`src/rtl/seq_multiplier.sv`:
```
// Iterative shift-add multiplier: WIDTH x WIDTH -> 2*WIDTH, unsigned or two's complement.
// Works on operand magnitudes, one multiplier bit per cycle, and negates the result at the end.
module seq_multiplier #(
  parameter int WIDTH = 8
) (
  input  logic               clk,
  input  logic               rst,
  input  logic               in_valid,
  output logic               in_ready,
  input  logic [WIDTH-1:0]   a,
  input  logic [WIDTH-1:0]   b,
  input  logic               is_signed,
  output logic               out_valid,
  input  logic               out_ready,
  output logic [2*WIDTH-1:0] product
);

  localparam int CW = $clog2(WIDTH);

  localparam logic [1:0] IDLE = 2'd0;
  localparam logic [1:0] CALC = 2'd1;
  localparam logic [1:0] DONE = 2'd2;

  logic [1:0]         state;
  logic [WIDTH-1:0]   mcand;
  logic [WIDTH-1:0]   mplier;
  logic [CW-1:0]      cnt;
  logic [2*WIDTH-1:0] acc;
  logic [2*WIDTH-1:0] addend;
  logic [2*WIDTH-1:0] acc_next;
  logic               neg;

  // Magnitudes stay unsigned, so -2^(WIDTH-1) maps to 2^(WIDTH-1) without overflow.
  always_comb begin
    addend   = {{WIDTH{1'b0}}, mcand} << cnt;
    acc_next = mplier[cnt] ? acc + addend : acc;
  end

  assign in_ready  = (state == IDLE);
  assign out_valid = (state == DONE);

  always_ff @(posedge clk or posedge rst) begin
    if (rst) begin
      state   <= IDLE;
      mcand   <= '0;
      mplier  <= '0;
      cnt     <= '0;
      acc     <= '0;
      neg     <= 1'b0;
      product <= '0;
    end else begin
      case (state)
        IDLE: if (in_valid) begin
          mcand  <= (is_signed && a[WIDTH-1]) ? -a : a;
          mplier <= (is_signed && b[WIDTH-1]) ? -b : b;
          neg    <= is_signed && (a[WIDTH-1] ^ b[WIDTH-1]);
          acc    <= '0;
          cnt    <= '0;
          state  <= CALC;
        end
        CALC: begin
          acc <= acc_next;
          cnt <= cnt + CW'(1);
          // Negating a zero accumulator yields zero, so no special case is needed.
          if (cnt == CW'(WIDTH-1)) begin
            product <= neg ? -acc_next : acc_next;
            state   <= DONE;
          end
        end
        DONE: if (out_ready) state <= IDLE;
        default: state <= IDLE;
      endcase
    end
  end

endmodule

```
`config.mk`:
```
export PLATFORM = asap7
export DESIGN_NAME = seq_multiplier
export DESIGN_NICKNAME = d
export VERILOG_FILES = /design/src/rtl/seq_multiplier.sv
export SDC_FILE = /design/constraint.sdc
export NUM_CORES = 1
export LEC_CHECK = 0
export BUFFER_PORTS_ARGS = -buffer_cell BUFx2_ASAP7_75t_R
export CORE_MARGIN = 1
export CORE_UTILIZATION = 60
export CORNER = WC
export DETAILED_ROUTE_END_ITERATION = 6
export PLACE_DENSITY = 0.81
export SLEW_MARGIN = 0
export SYNTH_ARGS = -nofsm -noshare
export SYNTH_HDL_FRONTEND = slang
export SYNTH_SLANG_ARGS = --single-unit
```
`constraint.sdc`:
```
# times in ps, capacitances in fF
create_clock -name clk -period 1150 [get_ports clk]
set_clock_uncertainty 5 [all_clocks]
set_input_delay 230 -clock clk [delete_from_list [all_inputs] [get_ports clk]]
set_output_delay 230 -clock clk [all_outputs]
set_load 1 [all_outputs]
```
# Word-level counts from Yosys, hierarchy flattened
# Cells that the tools add are included.
dict set report word_totals {
  elab_cells 44
  regBits 54
  output_inout_bits 18
  in_bits 21
}
dict set report classes {
  muxes 14
  magnitude_cmp 1
  add_sub_neg 5
  n_bitwise 1
  n_shift 1
  n_eq_ne 6
  reduce_logical 9
}
# op count
set op_table {}
lappend op_table {{$mux W16} 3}
lappend op_table {{$pmux W16 S2} 1}
lappend op_table {{$add A16 B16 Y16} 1}
lappend op_table {{$mux W8} 2}
lappend op_table {{$neg A16 Y16} 1}
lappend op_table {{$neg A8 Y8} 2}
lappend op_table {{$shl A8 B3 Y16} 1}
lappend op_table {{$mux W2} 3}
lappend op_table {{$pmux W2 S3} 1}
lappend op_table {{$pmux W3 S2} 1}
lappend op_table {{$reduce_and A2 Y1} 3}
lappend op_table {{$lt A3 B4 Y1 const B} 1}
lappend op_table {{$ne A2 B2 Y1 const B} 2}
lappend op_table {{$add A3 B1 Y3 const B} 1}
lappend op_table {{$bmux W1 S3} 1}
lappend op_table {{$eq A3 B3 Y1 const B} 1}
lappend op_table {{$logic_and A1 B1 Y1} 3}
lappend op_table {{$mux W3} 1}
lappend op_table {{$reduce_and A3 Y1} 1}
lappend op_table {{$eq A2 B1 Y1 const B} 1}
lappend op_table {{$eq A2 B2 Y1 const B} 1}
lappend op_table {{$logic_not A2 Y1} 1}
lappend op_table {{$ne A2 B1 Y1 const B} 1}
lappend op_table {{$reduce_bool A2 Y1} 1}
lappend op_table {{other kinds (2)} 2}

# Logic depth before layout (Yosys ltp)
# Gate-level depths: netlist of run 1.
dict set report logic_depth {
  depth_word 5
  mapped_depth 17
  mapped_depth_nobuf 12
}

# Worst setup path after synthesis of run 1
# No wires, ideal clock.
dict set report synth_path {
  kind {register to register}
  start {register cnt[0]}
  end {register product[15]}
  required_ps 1134.4
  path_stages_with_launch 17
  path_slack_ps 249.0
  period_less_slack_ps 901.0
  setup_time_ps 10.6
  arrival_ps 885.4
  cell_sequence {DFFASRHQNx1 INVx1 BUFx2 OA21x2 AOI211x1 OA211x2 OR2x2 OA211x2 BUFx6f OA211x2 BUFx6f OA211x2 OR4x1 OR5x1 OA211x2 OA211x2 BUFx6f}
}
dict set report synth_via {
  elab_chain_len 5
  word_cells_on_any_way 9
  cone_classes {add/sub (2); eq/ne (1); shift (1); mux (4); reduce/logical (1)}
}
# item line
set synth_rtl {}
lappend synth_rtl {{start, declared} 27} ;# logic [CW-1:0] cnt;
lappend synth_rtl {{start signal, assigned} 63} ;# cnt <= cnt + CW'(1);
lappend synth_rtl {{$shl A8 B3 Y16 or $bmux W1 S3 (tied branches)} {35, 36}}
lappend synth_rtl {{$add A16 B16 Y16 or $mux W1 (tied branches)} 36} ;# acc_next = mplier[cnt] ? acc + addend : acc;
lappend synth_rtl {{$mux W16} 36}
lappend synth_rtl {{$neg A16 Y16} 66} ;# product <= neg ? -acc_next : acc_next;
lappend synth_rtl {{$mux W16} 66}
lappend synth_rtl {{end signal, assigned} 66}
lappend synth_rtl {{end, declared} 15} ;# output logic [2*WIDTH-1:0] product
# Several ways; a longest one is shown, not always the timed one. The select of a mux whose other input is x is not followed.
# A chain may end at the register's enable or synchronous reset.

# Worst setup path after layout of run 1
dict set report layout_path {
  start {register cnt[1]}
  end {register product[15]}
}
# Same word-level chain as after synthesis.

==> reports/qor.csv, run 1 <==
stage,metric,value,unit
outcome,status,"complete, no violations",
critical_path,crit_buf_inv,1,
placement,pre_cts_slack,216.0,ps
clock_network,cts_tree,built,
finish,fin_util,0.6480,
clock_network,ctsRootBufferMaster,BUFx4,
floorplan,fp.dieArea,180.8,um^2
sta,setup_viol,0,
clock_network,clkTransAtPathRegs,46,ps
critical_path,path_cells,BUFx3 > NAND2x1 > OR5x1 > AOI211x1 > OA211x2 > OR2x2 > OA211x2 > OA211x2 > OA211x2 > OR4x1 > OR5x1 > OA211x2 > OA211x2,
sta,timing.setup.tns,0,ps
critical_path,path_max_fanout,42,
finish,diodes,0,
global_routing,grt_pass1_wl,2502,um
critical_path,crit_family,compound AO/OA/AOI/OAI gates,
clock_network,max-clock-path-buffers,2,
synth,ys_async_sr_fraction,1.000,
route,avgViaCountPerCell,7.814,
clock_network,cts_setup_buffers,0,
route,drtPass1Iterations,4,
flow_run,max_cap_viol_count,0,
finish,layout-drive-gt1-share,0.3472,
sta,slew_headroom,0.1757,
route,routed_wl,1529,um
synth,ys_types,39,
placement,routabilityCongestion,0.6110,
critical_path,crit_path_end_kind,flip-flop,
synth,yosysSeqAreaShare,0.2604,
sta,finalCriticalPeriod,948.9,ps
global_routing,grt_pass1_vias,5387,
floorplan,start_util,0.6084,
sta,maxSlewViolCount,0,
sta,hold_ws,80.55,ps
clock_network,cts_buffers,5,
worst_hold_path,min-delay-path-class,flip-flop to flip-flop,
critical_path,worst_ep_required_time,1229,ps
floorplan,die_w,13.45,um
synth,syn_area,78.62,um^2
synth,syn_area_per_cell,0.1289,um^2
sta,final-hold-violation-count,0,
clock_network,hold_buffers,0,
global_routing,grtUsageTotal,0.1050,
critical_path,critPathKind,flip-flop to flip-flop,
placement,io_buffers,38,
critical_path,cp_common_cell,OA211x2,
global_routing,gr-total-overflow,0,
placement,hpwlAfterDp,1186,um
sta,fmax,1.054,GHz
floorplan,die_y,13.45,um
floorplan,row_count,42,
synth,synth-main-ff-cell,DFFASRHQNx1,
finish,nets,694,
critical_path,slowest_stage,DFFASRHQNx1,
clock_network,clkLatencyLatePin,87,ps
finish,syn_to_final_growth,6.510,%
route,ant_nets,0,
global_routing,grt_max_degree,43,
route,drtIter0Drc,143,
sta,period_share,0.8251,
route,wl_per_cell,2.017,um
route,vias,5923,
floorplan,coreArea,129.2,um^2
sta,layout_setup_ws,201.1,ps
synth,synthCells,610,
sta,rsz0062_at_grt,no,
synth,synth_seq_cells,54,
sta,worstMarginPinSlew,263.8,ps
clock_network,postCtsResizedCells,0,
route,drc,0,
clock_network,htreeDepth,2,
synth,ys.warnings.count,1,
floorplan,ios,39,
critical_path,worstSetupStartpointType,flip-flop,
critical_path,arrival,1028,ps
critical_path,cpPeakStageDelay,93,ps
clock_network,cts_sinks,54,
[cell families after synthesis]
family | Yosys count | share of synthesized area
simple gates | 213 | 0.2554
compound gates | 212 | 0.3268
buf+inv | 88 | 0.07270
flops | 54 | 0.2604
xor+xnor | 38 | 0.07752
fa+ha+maj | 4 | 0.006677
other cells | 1 | 0.0005564
[cells in the mapped netlist (4+ instances only)]
cell,number,share of area
BUFx3,6,0.0067
NOR2x1,23,0.026
NAND3x1,4,0.0082
OAI21x1,21,0.031
AOI211x1,8,0.018
BUFx2,30,0.028
OAI22x1,15,0.028
OA211x2,29,0.043
BUFx6f,5,0.0093
OR4x1,7,0.0091
NOR3x1,8,0.016
MAJx2,4,0.0067
AOI21x1,8,0.012
OA21x2,51,0.066
NAND2x1,51,0.057
AND5x1,9,0.013
OR2x2,10,0.011
AOI221x1,4,0.010
OA31x2,7,0.019
AO221x1,7,0.013
INVx1,46,0.026
AO21x1,45,0.050
OR3x1,22,0.024
XOR2x2,24,0.049
AO211x2,5,0.015
AO22x1,4,0.0067
AND2x2,33,0.037
AND3x1,35,0.039
AND4x1,8,0.010
DFFASRHQNx1,54,0.26
XNOR2x2,14,0.029
[cell type report]
| cell class | count | area, um^2 |
|---|---|---|
| Multi-Input combinational cell | 467 | 52.39 |
| Timing Repair Buffer | 45 | 3.295 |
| Clock buffer | 6 | 0.5832 |
| Sequential cell | 54 | 20.47 |
| Inverter | 46 | 2.027 |
| Tie cell | 54 | 2.362 |
| Fill cell | 708 | 45.48 |
| Tap cell | 84 | 2.449 |
| Clock inverter | 2 | 0.1604 |
[layout by cell type (no fill, tap or decap), types with 9 or more instances in the layout]
| cell type | instances |
|---|---|
| XNOR2x2 | 14 |
| AND2x2 | 33 |
| OAI21x1 | 21 |
| NAND2x1 | 51 |
| OA211x2 | 29 |
| NOR2x1 | 23 |
| AND5x1 | 9 |
| OR3x1 | 22 |
| DFFASRHQNx1 | 54 |
| XOR2x2 | 24 |
| OA21x2 | 51 |
| INVx1 | 45 |
| TIEHIx1 | 54 |
| BUFx2 | 45 |
| AO21x1 | 45 |
| AND3x1 | 35 |
| OR2x2 | 10 |
| OAI22x1 | 15 |
[metal layers]
| metal | vias to the layer above | routed length [um] | GRT usage |
|---|---|---|---|
| M1 | 2267 | - | - |
| M2 | 3261 | 552 | 0.2365 |
| M3 | 373 | 809 | 0.2310 |
| M4 | 22 | 143 | 0.02063 |
| M5 | 0 | 24 | 0.01856 |
| M6 | 0 | 0 | 0 |
| M7 | - | 0 | 0 |
[worst paths after layout]
path	startpoint	endpoint	slack, ps	cells past startpoint
min in group asynchronous	rst	state[1]	172	2
hold / removal	acc[6]	acc[6]	81	1
hold reg to reg	acc[6]	acc[6]	81	1
setup reg to reg	cnt[1]	product[15]	201	13
max in group asynchronous	rst	product[5]	782	3
setup / recovery	cnt[1]	product[15]	201	13
[through the flow]
stage	cells	area, um^2
after global routing	758	83.73
after CTS	758	83.73
after detailed placement	750	82.99
after floorplan	663	80.93
after global placement	750	82.99
final	758	83.73
[registers in the layout, indices dropped and copies added (netlist names)]
| signal | flops |
|---|---|
| mcand | 8 |
| mplier | 8 |
| cnt | 3 |
| product | 16 |
| state | 2 |
| neg | 1 |
| acc | 16 |
Power of run 1 is not shown: default switching activity piles up to over one toggle a cycle in this logic, so the estimate is an artifact.
==> inputs of run 2 (changes only) <==
--- a/config.mk
+++ b/config.mk
@@ -7,10 +7,10 @@
 export LEC_CHECK = 0
 export BUFFER_PORTS_ARGS = -buffer_cell BUFx2_ASAP7_75t_R
 export CORE_MARGIN = 1
-export CORE_UTILIZATION = 60
+export CORE_UTILIZATION = 56
 export CORNER = WC
 export DETAILED_ROUTE_END_ITERATION = 6
-export PLACE_DENSITY = 0.81
+export PLACE_DENSITY = 0.79
 export SLEW_MARGIN = 0
 export SYNTH_ARGS = -nofsm -noshare
 export SYNTH_HDL_FRONTEND = slang
==> constraint.sdc (replaced) <==
# times in ps, capacitances in fF
create_clock -name clk -period 820 [get_ports clk]
set_clock_uncertainty 5 [all_clocks]
set_input_delay 164 -clock clk [delete_from_list [all_inputs] [get_ports clk]]
set_output_delay 164 -clock clk [all_outputs]
set_load 1 [all_outputs]
==> reports/qor.csv, run 2 (synthesized netlist as in run 1, its figures left out) <==
stage,metric,value,unit
outcome,status,finished with violations,
outcome,violations,setup timing,
global_routing,grt_max_degree,29,
global_routing,grtUsageTotal,0.1017,
sta,worstMarginPinSlew,265.2,ps
route,route.m4.wl,143,um
sta,slew_headroom,0.1713,
critical_path,worstSetupStartpointType,flip-flop,
critical_path,cp_common_cell,OA211x2,
critical_path,r2r_start,cnt[1],
clock_network,cts_sinks,54,
flow_run,max_cap_viol_count,0,
placement,place_area,87.00,um^2
placement,hpwlAfterDp,1283,um
global_routing,gr-total-overflow,0,
clock_network,htreeDepth,2,
critical_path,slowest_stage,DFFASRHQNx1,
floorplan,fp.dieArea,191.8,um^2
sta,layout_setup_ws,-2.487,ps
route,routed_wl,1600,um
route,drc,0,
critical_path,arrival,903,ps
route,drt-m2-wl,595,um
sta,finalCriticalPeriod,822.5,ps
sta,period_share,1.003,
finish,fin_area,88.50,um^2
critical_path,path_max_fanout,13,
placement,pre_cts_slack,3.807,ps
placement,io_buffers,38,
floorplan,ios,39,
clock_network,clkTransAtPathRegs,46,ps
clock_network,clkLatencyLatePin,91,ps
clock_network,cts_buffers,5,
floorplan,coreArea,136.7,um^2
critical_path,cpPeakStageDelay,115,ps
route,wl_m3,842,um
route,wl_per_cell,1.966,um
critical_path,rr_worst_depth,14,
finish,nets,749,
sta,maxSlewViolCount,0,
finish,layout-drive-gt1-share,0.4038,
floorplan,row_count,43,
finish,layout_common_cells,"BUFx2 (88), DFFASRHQNx1 (54), TIEHIx1 (54), OA21x2 (51), NAND2x1 (51)",
worst_hold_path,hold_end,acc[6],
finish,diodes,0,
global_routing,grt_pass1_vias,5432,
finish,fin_util,0.6475,
finish,n_fill_cell,745,
floorplan,start_util,0.5752,
global_routing,grt_pass1_wl,2604,um
clock_network,ctsRootBufferMaster,BUFx4,
critical_path,crit_path_end_kind,flip-flop,
route,avgViaCountPerCell,7.552,
sta,setup_viol,1,
route,vias,6147,
finish,reg_top3,"acc: 16 flops, product: 16 flops",
finish,final_common_cell,BUFx2,
critical_path,critPathKind,flip-flop to flip-flop,
sta,hold_ws,80.66,ps
critical_path,worst_ep_required_time,901,ps
finish,syn_to_final_growth,12.57,%
critical_path,rrSetupSlack,-2,ps
sta,final-hold-violation-count,0,
placement,routabilityCongestion,0.6224,
worst_hold_path,min-delay-path-class,flip-flop to flip-flop,
sta,fmax,1.216,GHz
route,ant_nets,0,
clock_network,cts_tree,built,
worst_hold_path,holdPathStages,1,
floorplan,die_y,13.85,um
critical_path,path_cells,BUFx3 > NAND2x1 > OA211x2 > OA33x2 > AND3x1 > AND3x1 > OA211x2 > OA211x2 > BUFx4f > OR3x1 > AND4x2 > OR5x1 > OA211x2 > OA211x2,
worst_hold_path,min_from,acc[6],
sta,rsz0062_at_grt,yes,
critical_path,r2r-end,product[15],
route,drtPass1Iterations,4,
floorplan,die_w,13.85,um
clock_network,max-clock-path-buffers,2,
route,drtIter0Drc,162,
==> run 2: cell types whose count changed in the layout (fill, tap and decap cells not counted), moves of 2 or more <==
cell / previous run / this run
BUFx2: 45 / 88
BUFx6f: 0 / 5
BUFx3: 1 / 5
BUFx4f: 0 / 2
INVx1: 45 / 43
INVx2: 1 / 3
==> run 2: worst max-delay path: cells and delay by family (launching register included) <==
kind / cells / cell delay, ps
flip-flops: 1 / 115
AO/OA/AOI/OAI: 6 / 355
AND/OR/NAND/NOR: 6 / 245
buffers and inverters: 2 / 94
==> run 2: metrics by stage <==
step / cells / setup TNS (ps)
floorplan: 663 / -85.23
global placement: 800 / 0
detailed placement: 800 / 0
CTS: 808 / 0
global route: 814 / -17.06
finish: 814 / -2.487
==> run 2: routing by layer <==
layer | up-vias | share of wire | global-route usage
M2 | 3409 | 0.37 | 0.2283
M6 | 0 | 0 | 0
M5 | 0 | 0.012 | 0.01434
M3 | 343 | 0.53 | 0.2242
M7 | - | 0 | 0
M1 | 2376 | - | -
M4 | 19 | 0.089 | 0.02380
==> run 2: what timing repair did <==
item / in CTS / in global routing
setup endpoints to repair: 1 / 5
pin swaps: 0 / 3
cloned: 1 / 1
hold endpoints to repair: 0 / 0
setup buffers: 0 / 5
gates resized for setup: 3 / 5
hold buffers: 0 / 0
==> run 2: cell type report <==
| type | count | area, um^2 | area share |
|---|---|---|---|
| Clock buffer | 5 | 0.5103 | 0.005766 |
| Multi-Input combinational cell | 467 | 52.60 | 0.5944 |
| Clock inverter | 2 | 0.1750 | 0.001977 |
| Sequential cell | 54 | 20.47 | 0.2313 |
| Inverter | 46 | 2.056 | 0.02323 |
| Tie cell | 54 | 2.362 | 0.02669 |
| Tap cell | 86 | 2.508 | 0.02834 |
| Timing Repair Buffer | 100 | 7.815 | 0.08830 |
==> run 2: how the worst max path moves through the flow <==
stage	startpoint	end
finish	cnt[1]	product[15]
global route	cnt[1]	product[15]
CTS	cnt[0]	product[15]
detailed placement	cnt[1]	product[15]
global placement	cnt[0]	product[15]
floorplan	cnt[1]	product[15]
Power of run 2 is left out for the same reason.
==> inputs of run 3 (changes only) <==
--- a/config.mk
+++ b/config.mk
@@ -6,11 +6,12 @@
 export NUM_CORES = 1
 export LEC_CHECK = 0
 export BUFFER_PORTS_ARGS = -buffer_cell BUFx2_ASAP7_75t_R
-export CORE_MARGIN = 1
+export CORE_MARGIN = 0.75
 export CORE_UTILIZATION = 56
 export CORNER = WC
 export DETAILED_ROUTE_END_ITERATION = 6
 export PLACE_DENSITY = 0.79
+export REMOVE_ABC_BUFFERS = 1
 export SLEW_MARGIN = 0
 export SYNTH_ARGS = -nofsm -noshare
 export SYNTH_HDL_FRONTEND = slang
==> reports/qor.csv, run 3 (synthesized netlist as in run 1, its figures left out) <==
stage,metric,value,unit
clock_network,htreeDepth,2,
finish,layout-drive-gt1-share,0.4068,
global_routing,grtUsageTotal,0.1099,
clock_network,ctsRootBufferMaster,BUFx4,
floorplan,die_w,13.35,um
floorplan,ios,39,
placement,place_area,86.85,um^2
finish,syn_to_final_growth,14.04,%
sta,layout_setup_ws,9.050,ps
finish,nets,755,
sta,finalCriticalPeriod,810.9,ps
global_routing,grt_pass1_vias,5551,
critical_path,critPathKind,flip-flop to flip-flop,
sta,slew_headroom,0.1700,
sta,period_share,0.9890,
route,ant_nets,0,
flow_run,max_cap_viol_count,0,
finish,reg_top3,"acc: 16 flops, product: 16 flops",
sta,worstMarginPinSlew,265.6,ps
route,routed_wl,1613,um
critical_path,cpPeakStageDelay,116,ps
sta,maxSlewViolCount,0,
route,avgViaCountPerCell,7.593,
sta,setup_viol,0,
finish,fin_area,89.65,um^2
critical_path,path_max_fanout,8,
critical_path,worstSetupStartpointType,flip-flop,
critical_path,worst_ep_required_time,902,ps
clock_network,clkTransAtPathRegs,48,ps
global_routing,gr-total-overflow,0,
placement,io_buffers,38,
critical_path,path_cells,BUFx10 > NAND2x1 > OA211x2 > OA31x2 > XNOR2x2 > AO211x2 > OA211x2 > OA211x2 > OA211x2 > OR4x1 > OR5x1 > OA211x2 > OA211x2,
critical_path,crit_path_end_kind,flip-flop,
clock_network,cts_tree,built,
critical_path,slowest_stage,DFFASRHQNx1,
sta,fmax,1.233,GHz
floorplan,start_util,0.5726,
clock_network,cts_buffers,5,
finish,layout_common_cells,"BUFx2 (86), DFFASRHQNx1 (54), TIEHIx1 (54), OA21x2 (51), NAND2x1 (50)",
route,vias,6234,
placement,hpwlAfterDp,1282,um
route,drtIter0Drc,108,
route,wl_per_cell,1.965,um
sta,final-hold-violation-count,0,
finish,final_common_cell,BUFx2,
placement,pre_cts_slack,1.615,ps
placement,routabilityCongestion,0.5948,
finish,diodes,0,
critical_path,cp_common_cell,OA211x2,
global_routing,grt_max_degree,37,
floorplan,row_count,43,
clock_network,clkLatencyLatePin,89,ps
floorplan,die_y,13.35,um
clock_network,hold_buffers,0,
outcome,status,"complete, no violations",
critical_path,arrival,893,ps
floorplan,coreArea,137.3,um^2
global_routing,grt_pass1_wl,2590,um
worst_hold_path,min-delay-path-class,flip-flop to flip-flop,
floorplan,fp.dieArea,178.2,um^2
route,drc,0,
clock_network,max-clock-path-buffers,2,
clock_network,cts_sinks,54,
route,drtPass1Iterations,4,
## run 3: critical path, delay by kind of cell (launching register included)
family | cells | cell delay, ps
AO/OA/AOI/OAI | 8 | 407
XOR/XNOR | 1 | 58
buffers and inverters | 1 | 54
flip-flops | 1 | 116
AND/OR/NAND/NOR | 3 | 167
## run 3: what timing repair did
| item | 4_1_cts | 5_1_grt |
|---|---|---|
| setup buffers | 0 | 14 |
| pin swaps | 0 | 15 |
| gates cloned | 0 | 3 |
| resized for setup | 1 | 14 |
| endpoints found under the setup margin | 2 | 6 |
## run 3: path summary, 6_finish.rpt
| kind | from | to | slack (ps) | cells past startpoint |
|---|---|---|---|---|
| worst max-delay path | cnt[1] | product[15] | 9 | 13 |
| worst min-delay path | acc[6] | acc[6] | 83 | 1 |
| worst max register to register | cnt[1] | product[15] | 9 | 13 |
| worst min register to register | acc[6] | acc[6] | 83 | 1 |
| max in group asynchronous | rst | acc[10] | 564 | 3 |
| min in group asynchronous | rst | mplier[3] | 85 | 2 |
## run 3: per-layer routing
metal	wire [um]	GRT usage
M2	558	0.2340
M5	21	0.01816
M6	0	0
M3	910	0.2581
M4	122	0.01597
M7	0	0
## run 3: through the flow
stage	setup TNS [ps]	utilization	std cells	hold slack (ps)
3_5_place_dp	0	0.6326	796	84.09
6_report	0	0.6530	821	83.03
5_1_grt	-1.001	0.6530	821	86.62
4_1_cts	0	0.6392	804	83.29
2_1_floorplan	-3110	-	621	74.84
3_3_place_gp	0	0.6326	796	85.07
## run 3: area by class of cell
type                       instances  area (um^2)
timing repair buffer             106        8.748
inverter                          46        2.041
sequential                        54        20.47
fill                             723        47.65
tap                               86        2.508
clock inverter                     2       0.2041
multi-input combinational        467        52.63
tie                               54        2.362
clock buffer                       6       0.6853
Power of run 3 is left out for the same reason.
